<file path="src/rtl/fire_expand_ofm_writer_if.sv">
// fire_expand_ofm_writer_if
//   Bundles the OFM writer handshake and RAM write bus.
//   master : producer side (drives start/sample/ofm, observes RAM bus + status)
//   slave  : the writer itself
//   Signals:
//     start        layer enable, high for the whole layer
//     sample       one-cycle pulse, ofm valid in that cycle
//     ofm          DSP_NO channel results of one pixel
//     ram_we       RAM write strobe
//     ram_addr     beat address (pix*BEATS + beat)
//     ram_wdata    LANES words, lane 0 in the LSBs
//     ram_feedback high while a beat is being written
//     done         all WOUT**2 pixels written
//     overrun      sticky dropped-sample flag (0 unless detection is built)
interface fire_expand_ofm_writer_if #(
    parameter int DSP_NO = 64,
    parameter int WIDTH  = 16,
    parameter int WOUT   = 64,
    parameter int LANES  = 4
);
    localparam int AW = $clog2(WOUT * WOUT * DSP_NO / LANES);

    logic                   start;
    logic                   sample;
    logic [WIDTH-1:0]       ofm [DSP_NO];
    logic                   ram_we;
    logic [AW-1:0]          ram_addr;
    logic [LANES*WIDTH-1:0] ram_wdata;
    logic                   ram_feedback;
    logic                   done;
    logic                   overrun;

    modport master (
        output start, sample, ofm,
        input  ram_we, ram_addr, ram_wdata, ram_feedback, done, overrun
    );

    modport slave (
        input  start, sample, ofm,
        output ram_we, ram_addr, ram_wdata, ram_feedback, done, overrun
    );
endinterface

</file>
<file path="src/rtl/fire_expand_ofm_writer.sv">
// fire_expand_ofm_writer
//   Captures one pixel's DSP_NO channel results on a sample pulse and writes
//   them to RAM as DSP_NO/LANES consecutive beats of LANES words each.
//   A whole layer is WOUT**2 pixels; done is raised after the last one.
//   Ports:
//     clk  rising-edge clock
//     rst  asynchronous, active-low reset
//     bus  fire_expand_ofm_writer_if.slave (start/sample/ofm in, RAM bus out)
//   Build option:
//     FIRE_OFM_WRITER_OVERRUN_DETECT_EN  builds the sticky overrun detector;
//     without it overrun is tied low.
module fire_expand_ofm_writer #(
    parameter int DSP_NO = 64,
    parameter int WIDTH  = 16,
    parameter int WOUT   = 64,
    parameter int LANES  = 4
) (
    input logic                   clk,
    input logic                   rst,
    fire_expand_ofm_writer_if.slave bus
);
    localparam int BEATS  = DSP_NO / LANES;
    localparam int PIXELS = WOUT * WOUT;
    localparam int AW     = $clog2(PIXELS * BEATS);
    localparam int PW     = (PIXELS > 1) ? $clog2(PIXELS) : 1;
    localparam int BW     = (BEATS > 1) ? $clog2(BEATS) : 1;
    localparam int DW     = LANES * WIDTH;

    typedef enum logic [1:0] {IDLE, ARMED, WRITE, DONE} state_t;

    state_t        state;
    logic [PW-1:0] pix;
    logic [BW-1:0] beat;      // index of the beat currently on the RAM bus
    logic          we_q;
    logic          fb_q;
    logic [AW-1:0] addr_q;
    logic [DW-1:0] wdata_q;
    logic          done_q;

    // Holding register, pre-sliced into beats; intentionally not reset.
    logic [DW-1:0] hold      [BEATS];
    logic [DW-1:0] cap_beats [BEATS];
    logic [DW-1:0] nxt_data;
    logic [BW-1:0] nxt_idx;

    logic last_beat;
    logic last_pix;
    logic cap;

    for (genvar b = 0; b < BEATS; b++) begin : g_beat
        for (genvar l = 0; l < LANES; l++) begin : g_lane
            assign cap_beats[b][l*WIDTH +: WIDTH] = bus.ofm[b*LANES + l];
        end
    end

    assign last_beat = (beat == BW'(BEATS - 1));
    assign last_pix  = (pix == PW'(PIXELS - 1));
    assign nxt_idx   = beat + BW'(1);
    assign nxt_data  = hold[nxt_idx];

    // Capture in ARMED, or on the last beat of a non-final pixel so the next
    // burst follows without a gap. Any other WRITE cycle leaves hold alone.
    assign cap = bus.start && bus.sample &&
                 ((state == ARMED) ||
                  (state == WRITE && last_beat && !last_pix));

    always_ff @(posedge clk) begin
        if (cap) begin
            for (int b = 0; b < BEATS; b++) hold[b] <= cap_beats[b];
        end
    end

    always_ff @(posedge clk or negedge rst) begin
        if (!rst) begin
            state   <= IDLE;
            pix     <= '0;
            beat    <= '0;
            we_q    <= 1'b0;
            fb_q    <= 1'b0;
            addr_q  <= '0;
            wdata_q <= '0;
            done_q  <= 1'b0;
        end else begin
            case (state)
                IDLE: begin
                    we_q <= 1'b0;
                    fb_q <= 1'b0;
                    pix  <= '0;
                    beat <= '0;
                    if (bus.start) state <= ARMED;
                end
                ARMED: begin
                    if (!bus.start) begin
                        state <= IDLE;
                        pix   <= '0;
                        beat  <= '0;
                    end else if (cap) begin
                        state   <= WRITE;
                        beat    <= '0;
                        we_q    <= 1'b1;
                        fb_q    <= 1'b1;
                        addr_q  <= AW'(pix) * AW'(BEATS);
                        wdata_q <= cap_beats[0];
                    end
                end
                WRITE: begin
                    if (!bus.start) begin
                        state <= IDLE;
                        we_q  <= 1'b0;
                        fb_q  <= 1'b0;
                        pix   <= '0;
                        beat  <= '0;
                    end else if (!last_beat) begin
                        beat    <= nxt_idx;
                        addr_q  <= addr_q + AW'(1);
                        wdata_q <= nxt_data;
                    end else if (last_pix) begin
                        state  <= DONE;
                        pix    <= '0;
                        beat   <= '0;
                        we_q   <= 1'b0;
                        fb_q   <= 1'b0;
                        done_q <= 1'b1;
                    end else begin
                        pix  <= pix + PW'(1);
                        beat <= '0;
                        if (cap) begin
                            // next pixel's beat 0 directly follows: addr is contiguous
                            addr_q  <= addr_q + AW'(1);
                            wdata_q <= cap_beats[0];
                        end else begin
                            state <= ARMED;
                            we_q  <= 1'b0;
                            fb_q  <= 1'b0;
                        end
                    end
                end
                DONE: begin
                    if (!bus.start) begin
                        state  <= IDLE;
                        done_q <= 1'b0;
                    end
                end
                default: state <= IDLE;
            endcase
        end
    end

`ifdef FIRE_OFM_WRITER_OVERRUN_DETECT_EN
    logic ovr_q;
    logic drop;

    // A sample is lost when it lands mid-burst or after the layer finished.
    assign drop = bus.sample &&
                  ((state == WRITE && bus.start && !last_beat) ||
                   (state == DONE));

    always_ff @(posedge clk or negedge rst) begin
        if (!rst)                          ovr_q <= 1'b0;
        else if (state == IDLE && bus.start) ovr_q <= 1'b0;
        else if (drop)                     ovr_q <= 1'b1;
    end

    assign bus.overrun = ovr_q;
`else
    assign bus.overrun = 1'b0;
`endif

    assign bus.ram_we       = we_q;
    assign bus.ram_feedback = fb_q;
    assign bus.ram_addr     = addr_q;
    assign bus.ram_wdata    = wdata_q;
    assign bus.done         = done_q;
endmodule

</file>
<file path="src/flat_wrapper.sv">
// flat-port wrapper written by rule: the top's interface ports become plain ports
module fire_expand_ofm_writer_flat 
#(
    parameter int DSP_NO = 64,
    parameter int WIDTH  = 16,
    parameter int WOUT   = 64,
    parameter int LANES  = 4
)
  (clk, rst, bus_start, bus_sample, bus_ofm, bus_ram_we, bus_ram_addr, bus_ram_wdata, bus_ram_feedback, bus_done, bus_overrun);
  fire_expand_ofm_writer_if #(.DSP_NO(DSP_NO), .WIDTH(WIDTH), .WOUT(WOUT), .LANES(LANES)) bus_i ();
  input logic clk;
  input logic rst;
  input wire logic [$bits(bus_i.start)-1:0] bus_start;
  input wire logic [$bits(bus_i.sample)-1:0] bus_sample;
  input wire logic [$bits(bus_i.ofm)-1:0] bus_ofm;
  output wire logic [$bits(bus_i.ram_we)-1:0] bus_ram_we;
  output wire logic [$bits(bus_i.ram_addr)-1:0] bus_ram_addr;
  output wire logic [$bits(bus_i.ram_wdata)-1:0] bus_ram_wdata;
  output wire logic [$bits(bus_i.ram_feedback)-1:0] bus_ram_feedback;
  output wire logic [$bits(bus_i.done)-1:0] bus_done;
  output wire logic [$bits(bus_i.overrun)-1:0] bus_overrun;
  assign bus_i.start = bus_start;
  assign bus_i.sample = bus_sample;
  assign bus_i.ofm = {>>{bus_ofm}};
  assign bus_ram_we = bus_i.ram_we;
  assign bus_ram_addr = bus_i.ram_addr;
  assign bus_ram_wdata = bus_i.ram_wdata;
  assign bus_ram_feedback = bus_i.ram_feedback;
  assign bus_done = bus_i.done;
  assign bus_overrun = bus_i.overrun;
  fire_expand_ofm_writer #(.DSP_NO(DSP_NO), .WIDTH(WIDTH), .WOUT(WOUT), .LANES(LANES)) u_core (.clk(clk), .rst(rst), .bus(bus_i));
endmodule
</file>
<file path="config.mk">
export PLATFORM = asap7
export DESIGN_NAME = fire_expand_ofm_writer_flat
export DESIGN_NICKNAME = d
export VERILOG_FILES = /design/src/rtl/fire_expand_ofm_writer_if.sv /design/src/rtl/fire_expand_ofm_writer.sv /design/src/flat_wrapper.sv
export SDC_FILE = /design/constraint.sdc
export NUM_CORES = 1
export LEC_CHECK = 0
export ABC_AREA = 1
export BUFFER_PORTS_ARGS = -buffer_cell BUFx3_ASAP7_75t_R
export CORE_ASPECT_RATIO = 1.25
export CORE_MARGIN = 1.5
export CORE_UTILIZATION = 57
export CORNER = WC
export DETAILED_ROUTE_END_ITERATION = 7
export PLACE_DENSITY = 0.82
export SYNTH_ARGS = -nofsm -noshare
export SYNTH_HDL_FRONTEND = slang
export SYNTH_SLANG_ARGS = --single-unit
</file>
<file path="constraint.sdc">
# times in ps, capacitances in fF
create_clock -name clk -period 550 [get_ports clk]
set_clock_uncertainty 20 [all_clocks]
set_input_delay 27.5 -clock clk [delete_from_list [all_inputs] [get_ports clk]]
set_output_delay 27.5 -clock clk [all_outputs]
set_load 2 [all_outputs]
</file>
==> run metrics <==
largest net degree at the start of global routing=63; Setup-failing EPs final=120; die area=approximately 0.0016 mm²; fin area=0.001193 mm²; Routed WL=37.33 mm; dpl ws=-22.91 ps; Req. time, crit path=673 ps; fraction of layout cells with a size suffix above 1=between 50 and 60%; PD cells=9190 mW/mm²; CTS Buf Count=58; fmax=1740 MHz; critical path type=register to register; I/O Buffers=1110; Synth area leaders=DFFHQNx1, OA21x2, NAND2x1; synth unique cells=36; Rows=154; Fillers=3322; Area after DPL=914.1 µm²; Vias/cell=8.063; routability congestion estimate=between 0.6 and 0.7; Post-layout nets=11400; outcome=finished with violations; clk sinks=1124; via count=87140; Syn Std Cell Area=roughly 800 µm²; global route total overflow=0; Core Area=~0.0014 mm²; largest area contributor in the netlist=DFFHQNx1; drt pass-1 iters=6; Post-Synthesis Cells=just under 6000; Ports=1112; Slew HR=31.44%; Max VDD drop=approximately 4200 µV; Seq cells post-synth=1124; Post-route DRC=0; post-synthesis sequential area ratio=between 40% and 50%; Slew Limit Fails=0; yosys synthesis warning count=1; Clock Pin Slew Worst Setup and Hold Paths=29 ps; TritonCTS clock tree=built; WL/cell=3.454 µm; worst hold slack=-72.59 ps; GRT Total Usage=19.94%; Die W=36.55 µm; Final Critical Period=574.6 ps; crit path max fanout=13; Initial Util=~58%; Setup WS post-layout=-24.64 ps; Worst setup EP type=register; vias in the first global route=63290; RSZ-0062 raised after global routing=true; first-pass GRT wire length=40.31 mm; clk buf depth=3; Worst-Skew Late Latency=168 ps; H-tree depth=2; die height=44.94 µm; P&R area growth vs syn=48.74%; worst hold path type=input port to register; Final Hold Viols=679; Slew @ Worst Pin=219.4 ps; Pleak=14950 nW; failing checks=hold timing, setup timing; crit share post-route=104.5%; Clock Tree Root=BUFx8; number of max-cap violations=0; share of the synthesized area in the top cell type=37.22%; CP arrival=698 ps; DP Wirelength=around 20 mm; DRT antenna net count=0; Inserted Diodes=0; DR iter-0 viols=2237; synthesized area per cell=0.1359 µm²; critical path startpoint category=register
## final cells by class
class / count / area [µm²] / area share [%]
Inverter: 219 / 10.09 / 0.8456
Sequential cell: 1124 / 336.5 / 28.20
Clock inverter: 20 / 2.595 / 0.2175
Tie cell: 101 / 4.418 / 0.3703
Tap cell: 386 / 11.26 / 0.9434
Timing Repair Buffer: 4785 / 387.2 / 32.45
Multi-Input combinational cell: 4084 / 416.7 / 34.92
Clock buffer: 88 / 24.38 / 2.043
## Yosys cell counts (all sizes together)
cell type and instances:
AND2 40, AO21 119, TIEHI 1, OA22 36, OAI21 483, AO32 3, AOI21 234, NAND3 8
INV 219, AO22 44, DFFASRHQN 100, BUF 472, TIELO 1, OR3 40, DFFHQN 1024, AOI22 93
XOR2 12, OR4 1, OAI22 74, NOR3 116, NAND2 1032, NOR2 711, AND3 105, OR2 1
AOI211 1, OA21 931
## flip-flops by register name, summed over array words and instances, names as in the netlist
register and count:
u_core.beat 4, u_core.bus.ram_wdata 64, u_core.bus.ram_addr 16, u_core.state 2, u_core.pix 12, u_core.bus.done 1
u_core.bus.ram_we 1, u_core.hold 1024
## through the flow
stage | instances | hold WS, ps | power, mW | util, % | setup TNS [ps]
2_1_floorplan | 6000 | -20.75 | 7.816 | - | 0
3_3_place_gp | 7371 | 35.79 | 8.537 | 65.56 | -339.7
3_5_place_dp | 7371 | 35.53 | 8.588 | 65.56 | -475.7
4_1_cts | 8985 | -128.4 | 10.13 | 75.43 | -3.210
5_1_grt | 10810 | -83.90 | 11.05 | 85.57 | -2585
6_report | 10810 | -72.59 | 10.96 | 85.57 | -962.5
## placed cells by master, fill, tap and decap left out, types with 3 or more instances in the layout
cell type	Yosys	final
NAND2x2	4	7
AO21x1	119	118
DFFHQNx1	1024	1024
BUFx3	179	1172
OR3x1	40	40
AO22x1	44	44
AOI21x1	234	234
OA22x2	36	36
OAI21x1	483	483
AOI22x1	93	93
BUFx8	0	7
INVx5	0	6
XOR2x2	12	12
INVx6	0	3
DFFASRHQNx1	100	100
BUFx16f	0	59
NOR2x1	709	707
BUFx12f	0	47
NAND3x1	8	8
AND3x2	0	9
INVx3	1	14
TIEHIx1	1	100
AO32x1	3	3
NAND2x1	1028	1025
NOR3x1	115	115
BUFx5	3	11
NOR2x2	2	4
BUFx10	0	17
AND3x1	105	95
INVx1	211	208
AND2x2	40	40
OA21x2	931	931
BUFx24	0	6
OAI22x1	74	74
BUFx4f	19	23
BUFx6f	23	124
BUFx2	245	3405
## power breakdown
part	internal [mW]	switching (mW)	total, mW
logic	2.41	2.39	4.81
clock network	0.753	0.719	1.47
registers	3.73	0.951	4.68
total	6.89	4.06	11.0
## cell families (layout without fill, tap and decap cells)
family	count (synthesis)	count (layout)	synth area share, %
AO/OA/AOI/OAI	2018	2018	28.04
XOR/XNOR	12	12	0.2399
buffers and inverters	691	5112	6.165
flip-flops	1124	1124	41.95
other	2	101	0.01091
AND/OR/NAND/NOR	2054	2054	23.59
## worst paths after layout
check | startpoint | endpoint | slack, ps | cells after the start
worst min-delay path | bus_ofm[116] | u_core.hold[14][4]$_DFFE_PP_ | -73 | 4
max in group asynchronous | rst | u_core.bus.ram_wdata[40]$_DFFE_PN0P_ | 394 | 8
worst max register to register | u_core.beat[0]$_DFFE_PN0P_ | u_core.bus.ram_wdata[44]$_DFFE_PN0P_ | -25 | 12
worst max-delay path | u_core.beat[0]$_DFFE_PN0P_ | u_core.bus.ram_wdata[44]$_DFFE_PN0P_ | -25 | 12
worst min register to register | u_core.hold[3][15]$_DFFE_PP_ | u_core.hold[3][15]$_DFFE_PP_ | 76 | 2
min in group asynchronous | rst | u_core.bus.ram_addr[2]$_DFFE_PN0P_ | 20 | 8
## layer usage
| metal | up-vias | wire (µm) | global-route usage (%) |
|---|---|---|---|
| M7 | - | 16 | 0 |
| M6 | 12 | 106 | 0 |
| M5 | 94 | 3097 | 5.199 |
| M4 | 2418 | 7719 | 10.92 |
| M3 | 12530 | 17050 | 38.41 |
| M2 | 43650 | 9340 | 43.58 |
| M1 | 28440 | - | - |
## worst max-delay path: stages, from the launching register on
cell and delay [ps]:
DFFASRHQNx1 94, BUFx6f 40, BUFx6f 34, NAND2x2 48, BUFx12f 48, BUFx6f 43, NOR2x1 31, NOR2x1 32
AOI21x1 24, OAI21x1 43, AOI21x1 29, NOR2x1 27, OAI21x1 18
## what timing repair did
action                                 in CTS  in global routing
endpoints found under the hold margin    1214               1104
pin swaps                                   1                  4
setup endpoints to repair                  96                763
gates cloned                                0                  7
hold buffers                             1499               1802
setup buffers                               7                 13
Note: power is estimated with default switching activity, not from simulation.
